## src/rtl/sparc_cc_pkg.sv

```systemverilog
// Shared constants for the SPARC condition-code execute stage:
// data/flag widths, flag bit positions inside {N,Z,V,C} and Bicc cond encodings.
package sparc_cc_pkg;

    localparam int unsigned DATA_W = 32;
    localparam int unsigned FLAG_W = 4;
    localparam int unsigned REG_W  = 5;
    localparam int unsigned COND_W = 4;
    localparam int unsigned PERF_W = 32;

    // Flag bit positions inside icc / alu_flags
    localparam int unsigned FLAG_N = 3;
    localparam int unsigned FLAG_Z = 2;
    localparam int unsigned FLAG_V = 1;
    localparam int unsigned FLAG_C = 0;

    // Bicc cond field encodings
    localparam logic [3:0] COND_NEVER  = 4'b0000;
    localparam logic [3:0] COND_E      = 4'b0001;
    localparam logic [3:0] COND_LE     = 4'b0010;
    localparam logic [3:0] COND_L      = 4'b0011;
    localparam logic [3:0] COND_LEU    = 4'b0100;
    localparam logic [3:0] COND_CS     = 4'b0101;
    localparam logic [3:0] COND_NEG    = 4'b0110;
    localparam logic [3:0] COND_VS     = 4'b0111;
    localparam logic [3:0] COND_ALWAYS = 4'b1000;
    localparam logic [3:0] COND_NE     = 4'b1001;
    localparam logic [3:0] COND_G      = 4'b1010;
    localparam logic [3:0] COND_GE     = 4'b1011;
    localparam logic [3:0] COND_GU     = 4'b1100;
    localparam logic [3:0] COND_CC     = 4'b1101;
    localparam logic [3:0] COND_POS    = 4'b1110;
    localparam logic [3:0] COND_VC     = 4'b1111;

endpackage

```

## src/rtl/cc_cond_eval.sv

```systemverilog
// Combinational Bicc condition evaluator: decides branch taken from icc and cond.
module cc_cond_eval
    import sparc_cc_pkg::*;
(
    input  logic [FLAG_W-1:0] icc,
    input  logic [COND_W-1:0] cond,
    output logic              taken
);

    logic n_s;
    logic z_s;
    logic v_s;
    logic c_s;

    assign n_s = icc[FLAG_N];
    assign z_s = icc[FLAG_Z];
    assign v_s = icc[FLAG_V];
    assign c_s = icc[FLAG_C];

    // Decode the cond field against the current flags
    always_comb begin
        taken = 1'b0;
        case (cond)
            COND_NEVER:  taken = 1'b0;
            COND_E:      taken = z_s;
            COND_LE:     taken = z_s | (n_s ^ v_s);
            COND_L:      taken = n_s ^ v_s;
            COND_LEU:    taken = c_s | z_s;
            COND_CS:     taken = c_s;
            COND_NEG:    taken = n_s;
            COND_VS:     taken = v_s;
            COND_ALWAYS: taken = 1'b1;
            COND_NE:     taken = ~z_s;
            COND_G:      taken = ~(z_s | (n_s ^ v_s));
            COND_GE:     taken = ~(n_s ^ v_s);
            COND_GU:     taken = ~(c_s | z_s);
            COND_CC:     taken = ~c_s;
            COND_POS:    taken = ~n_s;
            COND_VC:     taken = ~v_s;
            default:     taken = 1'b0;
        endcase
    end

endmodule

```

## src/rtl/ex_cc_stage.sv

```systemverilog
// Execute-stage pipeline register with SPARC integer condition codes.
// Holds one ALU result word for the MEM stage, owns the architectural icc,
// and resolves Bicc branches against the icc value seen before any update
// made by the same word.
// Optional performance counters are built when EX_CC_PERF_EN is defined;
// otherwise perf_words/perf_taken are tied to zero.
module ex_cc_stage
    import sparc_cc_pkg::*;
(
    input  logic              clk,
    input  logic              reset,
    input  logic              in_valid,
    output logic              in_ready,
    input  logic [DATA_W-1:0] alu_y,
    input  logic [FLAG_W-1:0] alu_flags,
    input  logic              modcc,
    input  logic [REG_W-1:0]  rd,
    input  logic              wr_en,
    input  logic              is_branch,
    input  logic [COND_W-1:0] cond,
    input  logic              flush,
    output logic              out_valid,
    input  logic              out_ready,
    output logic [DATA_W-1:0] out_y,
    output logic [REG_W-1:0]  out_rd,
    output logic              out_wr_en,
    output logic              out_taken,
    output logic [FLAG_W-1:0] icc,
    output logic              alu_cin,
    output logic [PERF_W-1:0] perf_words,
    output logic [PERF_W-1:0] perf_taken
);

    logic              valid_q;
    logic              valid_d;
    logic [DATA_W-1:0] y_q;
    logic [DATA_W-1:0] y_d;
    logic [REG_W-1:0]  rd_q;
    logic [REG_W-1:0]  rd_d;
    logic              wr_en_q;
    logic              wr_en_d;
    logic              taken_q;
    logic              taken_d;
    logic [FLAG_W-1:0] icc_q;
    logic [FLAG_W-1:0] icc_d;

    logic              in_ready_s;
    logic              accept_s;
    logic              cond_taken_s;
    logic              branch_taken_s;

    // Branch decision always uses the icc held before this edge
    cc_cond_eval u_cond_eval (
        .icc   (icc_q),
        .cond  (cond),
        .taken (cond_taken_s)
    );

    assign in_ready_s     = ~valid_q | out_ready;
    assign accept_s       = in_valid & in_ready_s & ~flush;
    assign branch_taken_s = is_branch & cond_taken_s;

    // Next-state for the held word and icc; wr_en/taken are cleared whenever the slot empties
    always_comb begin
        valid_d = valid_q;
        y_d     = y_q;
        rd_d    = rd_q;
        wr_en_d = wr_en_q;
        taken_d = taken_q;
        icc_d   = icc_q;
        if (flush) begin
            valid_d = 1'b0;
            wr_en_d = 1'b0;
            taken_d = 1'b0;
        end else if (accept_s) begin
            valid_d = 1'b1;
            y_d     = alu_y;
            rd_d    = rd;
            wr_en_d = wr_en;
            taken_d = branch_taken_s;
            if (modcc) begin
                icc_d = alu_flags;
            end else begin
                icc_d = icc_q;
            end
        end else if (valid_q && out_ready) begin
            valid_d = 1'b0;
            wr_en_d = 1'b0;
            taken_d = 1'b0;
        end else begin
            valid_d = valid_q;
        end
    end

    // Pipeline register and icc state, synchronous reset has top priority
    always_ff @(posedge clk) begin
        if (reset) begin
            valid_q <= 1'b0;
            y_q     <= {DATA_W{1'b0}};
            rd_q    <= {REG_W{1'b0}};
            wr_en_q <= 1'b0;
            taken_q <= 1'b0;
            icc_q   <= {FLAG_W{1'b0}};
        end else begin
            valid_q <= valid_d;
            y_q     <= y_d;
            rd_q    <= rd_d;
            wr_en_q <= wr_en_d;
            taken_q <= taken_d;
            icc_q   <= icc_d;
        end
    end

    assign in_ready  = in_ready_s;
    assign out_valid = valid_q;
    assign out_y     = y_q;
    assign out_rd    = rd_q;
    assign out_wr_en = wr_en_q;
    assign out_taken = taken_q;
    assign icc       = icc_q;
    assign alu_cin   = icc_q[FLAG_C];

`ifdef EX_CC_PERF_EN
    logic [PERF_W-1:0] perf_words_q;
    logic [PERF_W-1:0] perf_words_d;
    logic [PERF_W-1:0] perf_taken_q;
    logic [PERF_W-1:0] perf_taken_d;

    // Count accepted words and accepted taken branches, wrapping freely
    always_comb begin
        perf_words_d = perf_words_q;
        perf_taken_d = perf_taken_q;
        if (accept_s) begin
            perf_words_d = perf_words_q + 32'd1;
            if (branch_taken_s) begin
                perf_taken_d = perf_taken_q + 32'd1;
            end else begin
                perf_taken_d = perf_taken_q;
            end
        end else begin
            perf_words_d = perf_words_q;
        end
    end

    // Counter registers
    always_ff @(posedge clk) begin
        if (reset) begin
            perf_words_q <= 32'h0000_0000;
            perf_taken_q <= 32'h0000_0000;
        end else begin
            perf_words_q <= perf_words_d;
            perf_taken_q <= perf_taken_d;
        end
    end

    assign perf_words = perf_words_q;
    assign perf_taken = perf_taken_q;
`else
    assign perf_words = 32'h0000_0000;
    assign perf_taken = 32'h0000_0000;
`endif

endmodule

```

## config.mk

```make
export PLATFORM = asap7
export DESIGN_NAME = ex_cc_stage
export DESIGN_NICKNAME = d
export VERILOG_FILES = /design/src/rtl/sparc_cc_pkg.sv /design/src/rtl/cc_cond_eval.sv /design/src/rtl/ex_cc_stage.sv
export SDC_FILE = /design/constraint.sdc
export NUM_CORES = 1
export LEC_CHECK = 0
export ABC_CLOCK_PERIOD_IN_PS = 500
export BUFFER_PORTS_ARGS = -buffer_cell BUFx2_ASAP7_75t_R
export CORE_MARGIN = 3
export CORE_UTILIZATION = 46
export CORNER = WC
export CTS_CLUSTER_DIAMETER = 8
export CTS_CLUSTER_SIZE = 8
export DETAILED_ROUTE_END_ITERATION = 6
export PLACE_DENSITY = 0.81
export SYNTH_ARGS = -nofsm -noshare
export SYNTH_HDL_FRONTEND = slang
export SYNTH_SLANG_ARGS = --single-unit
```

## constraint.sdc

```tcl
# times in ps, capacitances in fF
create_clock -name clk -period 500 [get_ports clk]
set_input_delay 150 -clock clk [delete_from_list [all_inputs] [get_ports clk]]
set_output_delay 150 -clock clk [all_outputs]
set_load 1 [all_outputs]
```

==> impl_metrics.tcl, run 1 <==
set metrics [dict create \
    status "finished, final reports clean" \
    fill_cells 412 \
    clk_path_buf_depth 2 \
    first_global_vias 2352 \
    yosysUniqueCellTypes 27 \
    htreeDepth 2 \
    die_x_um 14.84 \
    seq_area_um2 12.83 \
    core_area_um2 73.67 \
    wl_per_cell_um 2.292 \
    tns_ps 0 \
    nets 426 \
    synth_top_cell_by_area "DFFHQNx1" \
    clock.fmax_mhz 2382 \
    min_from "cond[3]" \
    grt_usage_pct 5.211 \
    wirelength_um 997 \
    cts_made_buffers 5 \
    power_density_nw_per_um2 4260 \
    yosysTopAreaCellShare_pct 35.67 \
    rows 31 \
    crit_buf_inv 2 \
    ios 163 \
    rrSetupSlack_ps 134 \
    p_seq_share_pct 54.5 \
    start_kind "register" \
    hpwlAfterDp_um 869 \
    syn_avg_cell_area_um2 0.1128 \
    maxCapViolations 0 \
    post-route-drc-count 0 \
    grt_first_pass_wirelength_um 1418 \
    multi_input_area_um2 10.92 \
    synthCells 319 \
    timing.hold.ws_ps 101.5 \
    critPathMaxFanout 4 \
    synth_area_um2 35.97 \
    crit_arrival_ps 270 \
    ys_seq_elements 44 \
    cellLeakagePower_nw 449.2 \
    fin_crit_ps 419.8 \
    pwr-share-clk_pct 23.4 \
    slowest_delay_ps 104 \
    root_buffer "BUFx2" \
    rr_endpoint "out_y[14]$_SDFFE_PP0P_" \
    start_util_pct 48.82 \
    cp.depth 3 \
    slew_violations 0 \
    die_h_um 14.84 \
    cts_resized 0 \
    grt_max_degree 42 \
    critPathSlowestCell "DFFHQNx1" \
    post-cts-setup-buffers 0 \
    yosysWarnings 1 \
    min_period_over_period_pct 83.96 \
    p_switching_uw 43.83 \
    place_congestion 0.5282 \
    worstHoldPathCells 3 \
    reg2reg_from "out_valid$_SDFFE_PP0P_" \
    synth.area.top_cells "DFFHQNx1, BUFx2, OA211x2" \
    hold_violations 0 \
    cts_tree "done" \
    drt_pass1_iterations 4 \
    antenna_cells 0 \
    cts_sinks 44 \
    required_ps 350 \
    hold-path-endpoint "out_taken$_SDFFE_PP0P_" \
    slew_headroom_pct 43.99 \
    cts_hold_buffers 0 \
    crit_family "flip-flops" \
    end_kind "output pin" \
    reg2reg_depth 5 \
    peakVddDrop_mv 1.092 \
    path_cells "NOR2x2 > INVx2 > BUFx2" \
    sw_frac_of_total_pct 26.60 \
    io_buffers 98 \
    via_per_inst 5.416 \
    layout-drive-gt1-share_pct 52.28 \
    insertion_delay_ps 80 \
    dieArea_um2 220.3 \
    grt_overflow 0 \
    rsz0062_at_grt "no" \
    worst_slew_pin_slew_ps 179.2 \
    area_delta_synth_final_pct 7.539 \
    drtAntennaViolNets 0 \
    ys_seq_area_share_pct 35.67 \
    drt_iter0_markers 59 \
    critPathKind "register to output pin" \
    comb_power_share_pct 22.1 \
    clk_pin_slew_ps 61 \
    vias 2356 \
    finalNonFillerCells 435 \
    fin_worst_skew_ps 8.577 \
    finalSetupViolCount 0 \
    hold_path_class "input pin to register" \
    internal_power_uw 120.5 \
    post-place-cells 428 \
]
==> cell usage after synthesis, drive strengths merged <==
cell / instances
BUF: 119
INV: 50
DFFHQN: 44
OA211: 41
OR2: 37
AO21: 6
AND4: 4
NAND2: 3
AND3: 2
NOR2: 2
OA21: 2
AND2: 1
AO22: 1
AO32: 1
AOI211: 1
OR3: 1
OR5: 1
TIELO: 1
XNOR2: 1
XOR2: 1
==> cells in the final DEF, fill, tap and decap left out, types with 3 or more instances in the layout <==
master	instances
AO21x1	6
INVx1	49
NAND2x1	3
AND4x1	3
TIELOx1	64
OR2x2	37
OA211x2	41
DFFHQNx1	44
BUFx2	107
==> worst reg2reg max path: cells and delay by family (launching register included) <==
family / cells / stage delay [ps]
AND/OR/NAND/NOR: 2 / 92
flip-flops: 1 / 104
AO/OA/AOI/OAI: 1 / 58
buffers and inverters: 2 / 90
==> final cells by class <==
class | instances | share of cell area [%]
Multi-Input combinational cell | 105 | 28.23
Timing Repair Buffer | 103 | 19.45
Sequential cell | 44 | 33.17
Clock buffer | 7 | 1.545
Inverter | 50 | 5.692
Tie cell | 64 | 7.237
Tap cell | 62 | 4.674
==> power by group through the flow <==
stage          sequential, mW  clock (mW)  combinational, mW
6_report               0.0898      0.0385             0.0365
5_1_grt                0.0901      0.0417             0.0396
4_1_cts                0.0898      0.0396             0.0362
3_5_place_dp           0.0932           0             0.0361
3_3_place_gp           0.0931           0             0.0357
2_1_floorplan          0.0930           0             0.0370
==> how the worst max path moves through the flow <==
stage                                 startpoint                     end  slack (ps)
after detailed placement               out_ready  out_y[14]$_SDFFE_PP0P_          65
final                     out_valid$_SDFFE_PP0P_                in_ready          80
after global placement                 out_ready  out_rd[1]$_SDFFE_PP0P_          72
after floorplan                        out_ready  out_y[12]$_SDFFE_PP0P_          96
after global routing      out_valid$_SDFFE_PP0P_                in_ready          64
after CTS                 out_valid$_SDFFE_PP0P_                in_ready          77
==> layer usage <==
| metal | GRT usage (%) | up-vias | wire [um] |
|---|---|---|---|
| M7 | 0 | - | 0 |
| M5 | 4.044 | 0 | 135 |
| M1 | - | 937 | - |
| M3 | 7.962 | 230 | 349 |
| M2 | 7.563 | 1100 | 272 |
| M4 | 6.952 | 89 | 238 |
| M6 | 0 | 0 | 0 |
==> flip-flops by register name, indices dropped and copies added, names as in the netlist <==
| name | count |
|---|---|
| icc | 4 |
| out_wr_en | 1 |
| out_y | 32 |
| out_taken | 1 |
| out_valid | 1 |
| out_rd | 5 |
==> per-stage QoR <==
stage / instance area, um2 / setup WS (ps) / power (mW) / utilization, %
after floorplan: 38.72 / 95.66 / 0.1300 / -
after global placement: 38.08 / 71.71 / 0.1289 / 51.69
after detailed placement: 38.08 / 65.39 / 0.1293 / 51.69
after CTS: 38.68 / 77.43 / 0.1657 / 52.50
after global routing: 38.68 / 64.26 / 0.1714 / 52.50
final: 38.68 / 80.21 / 0.1648 / 52.50
==> cells by family after synthesis <==
kind of cell    synth area share (%)
compound gates                 16.50
xor+xnor                      0.9728
other cells                   0.1216
flops                          35.67
buf+inv                        33.85
simple gates                   12.89
No activity file was read; power rests on OpenSTA's default activity.
==> run 2, diff against run 1 <==
- ABC_AREA: default -> 1
- ABC_CLOCK_PERIOD_IN_PS: 500 -> 430
- CORE_UTILIZATION: 46 -> 45
- clock period: 500 -> 430 ps (I/O delays scaled with it)
==> run 2 against run 1 <==
Effect of this change:
- sequential power up 16%
- largest power group unchanged
- worst hold slack got worse by 30 ps
- largest cell class unchanged
- cell count is 3.2% higher
- clock power grew 70%
- worst setup slack got worse by 49 ps
- wire length rose by 0.30%
- die area is 3.7% lower
- combinational power increased by 29%
==> impl_metrics.tcl, run 2 <==
set metrics [dict create \
    status "finished, final reports clean" \
    area_delta_synth_final_pct 22.25 \
    vias 2417 \
    start_kind "register" \
    htreeDepth 2 \
    yosysTopAreaCellShare_pct 38.85 \
    synth.area.top_cells "DFFHQNx1, OA21x2, BUFx2" \
    cts_hold_buffers 0 \
    rsz0062_at_grt "no" \
    synth_comb_area_leader "compound AO/OA/AOI/OAI gates" \
    cts_sinks 44 \
    ys_seq_elements 44 \
    nets 442 \
    crit_arrival_ps 270 \
    maxCapViolations 0 \
    io_buffers 98 \
    synth-compound-area-share_pct 27.73 \
    cellLeakagePower_nw 491.4 \
    p_switching_uw 54.85 \
    wirelength_um 1000 \
    clk_path_buf_depth 2 \
    reg2reg_from "out_valid$_SDFFE_PP0P_" \
    syn_avg_cell_area_um2 0.1123 \
    clock.fmax_mhz 2509 \
    grt_first_pass_wirelength_um 1402 \
    synth_fa_ha_area_share_pct 0 \
    ys_seq_area_share_pct 38.85 \
    cts_made_buffers 5 \
    drtAntennaViolNets 0 \
    dp_slack_ps 1.586 \
    synth_area_um2 33.02 \
    first_global_vias 2416 \
    largest_register_ffs 32 \
    hold_violations 0 \
    wl_m2_um 284 \
    hold_path_class "input pin to register" \
    m4_length_um 230 \
    setup_ws_ps 31.42 \
    power_density_nw_per_um2 5362 \
    hpwlAfterDp_um 883.5 \
    clk_pin_slew_ps 64 \
    die_x_um 14.57 \
    drt_pass1_iterations 2 \
    synth_top_cell_by_area "DFFHQNx1" \
    synth_common_cells "OA21x2, BUFx2, INVx1" \
    sw_frac_of_total_pct 25.34 \
    synthCells 294 \
    grt_overflow 0 \
    yosysUniqueCellTypes 21 \
    die_h_um 14.57 \
    critPathMaxFanout 5 \
    layout_common_cells "BUFx2, OA21x2, TIELOx1" \
    mostFrequentLayoutCell "BUFx2" \
    yosysWarnings 1 \
    rows 30 \
    drt_iter0_markers 91 \
    internal_power_uw 161.1 \
    p_seq_share_pct 48.1 \
    core_area_um2 69.11 \
    critPathLaunch "icc[2]$_SDFFE_PP0P_" \
    dieArea_um2 212.2 \
    via_per_inst 5.383 \
    ios 163 \
    place_congestion 0.5381 \
    cts_tree "done" \
    insertion_delay_ps 81 \
    antenna_cells 0 \
    post-cts-setup-buffers 0 \
    synth_most_common_cell "OA21x2" \
    tns_ps 0 \
    synthFlopType "DFFHQNx1" \
    post-route-drc-count 0 \
    start_util_pct 47.79 \
    grt_max_degree 42 \
    wl_m3_um 323 \
    fin_worst_skew_ps 9.091 \
    finalSetupViolCount 0 \
    synthSimpleGateAreaFrac_pct 7.947 \
    wl_per_cell_um 2.227 \
    peakVddDrop_mv 1.931 \
    end_kind "output pin" \
    slew_violations 0 \
    synth-xor-area-share_pct 0 \
    pwr-share-clk_pct 30.2 \
    cts_resized 0 \
    comb_power_share_pct 21.7 \
    required_ps 301 \
    slew_headroom_pct 71.04 \
    fin_crit_ps 398.6 \
    root_buffer "BUFx2" \
    layout-drive-gt1-share_pct 49.61 \
    async_flop_share_pct 0 \
    seq_area_um2 12.83 \
    min_from "alu_y[4]" \
    fill_cells 408 \
    multi_input_area_um2 11.78 \
    critPathKind "register to output pin" \
    grt_usage_pct 5.458 \
    min_period_over_period_pct 92.69 \
    worst_slew_pin_slew_ps 92.66 \
]
-- run 2: changes by cell type after synthesis, sizes merged, moves of 3 or more --
cell / delta
OR3: +3
INV: +4
AND3: +3
NAND2: +10
OA21: +73
OR2: -37
AND4: -4
AOI21: +6
OA211: -41
BUF: -41
-- run 2: through the flow --
| stage | cells | hold WS (ps) | power, mW | instance area (um2) | utilization (%) |
|---|---|---|---|---|---|
| CTS | 449 | 69.14 | 0.2167 | 40.37 | 58.42 |
| floorplan | 357 | 104.0 | 0.1459 | 35.78 | - |
| detailed placement | 442 | 105.2 | 0.1545 | 39.37 | 56.96 |
| global placement | 442 | 103.9 | 0.1542 | 39.37 | 56.96 |
| global route | 449 | 61.93 | 0.2246 | 40.37 | 58.42 |
| finish | 449 | 71.89 | 0.2165 | 40.37 | 58.42 |
-- run 2: power by group through the flow --
stage	Sequential (mW)	Clock (mW)	Combinational (mW)
floorplan	0.108	0	0.0381
global placement	0.108	0	0.0462
detailed placement	0.108	0	0.0465
CTS	0.104	0.0659	0.0467
global route	0.104	0.0695	0.0507
finish	0.104	0.0654	0.0470
-- run 2: final timing paths --
| kind | slack [ps] | cells past startpoint | end |
|---|---|---|---|
| max | 31 | 2 | icc[2] |
| min | 72 | 2 | out_y[4]$_SDFFE_PP0P_ |
| max reg2reg | 62 | 6 | icc[1]$_SDFFE_PP0P_ |
| min reg2reg | 102 | 3 | out_taken$_SDFFE_PP0P_ |
-- run 2: area by class of cell --
class	count	share of cell area, %
inverters	54	6.103
well taps	60	4.334
clock buffers	7	2.492
tie cells	64	6.934
repair buffers	103	19.18
multi-input cells	117	29.18
flip-flops and latches	44	31.78
-- run 2: routing by layer --
metal / vias to the layer above / track usage (%) / share of wire (%)
M5: 0 / 4.874 / 16
M7: - / 0 / 0
M1: 973 / - / -
M4: 101 / 6.938 / 23
M2: 1122 / 8.343 / 28
M6: 0 / 0 / 0
M3: 221 / 7.787 / 32
-- run 2: cell families (layout without fill, tap and decap cells) --
family / Yosys count / count (layout)
buf+inv: 132 / 164
flops: 44 / 44
compound gates: 89 / 89
other cells: 1 / 64
simple gates: 28 / 28
-- run 2: critical path, stage by stage (launching register included) --
cell and delay (ps):
DFFHQNx1 122, INVx1 32, BUFx2 36
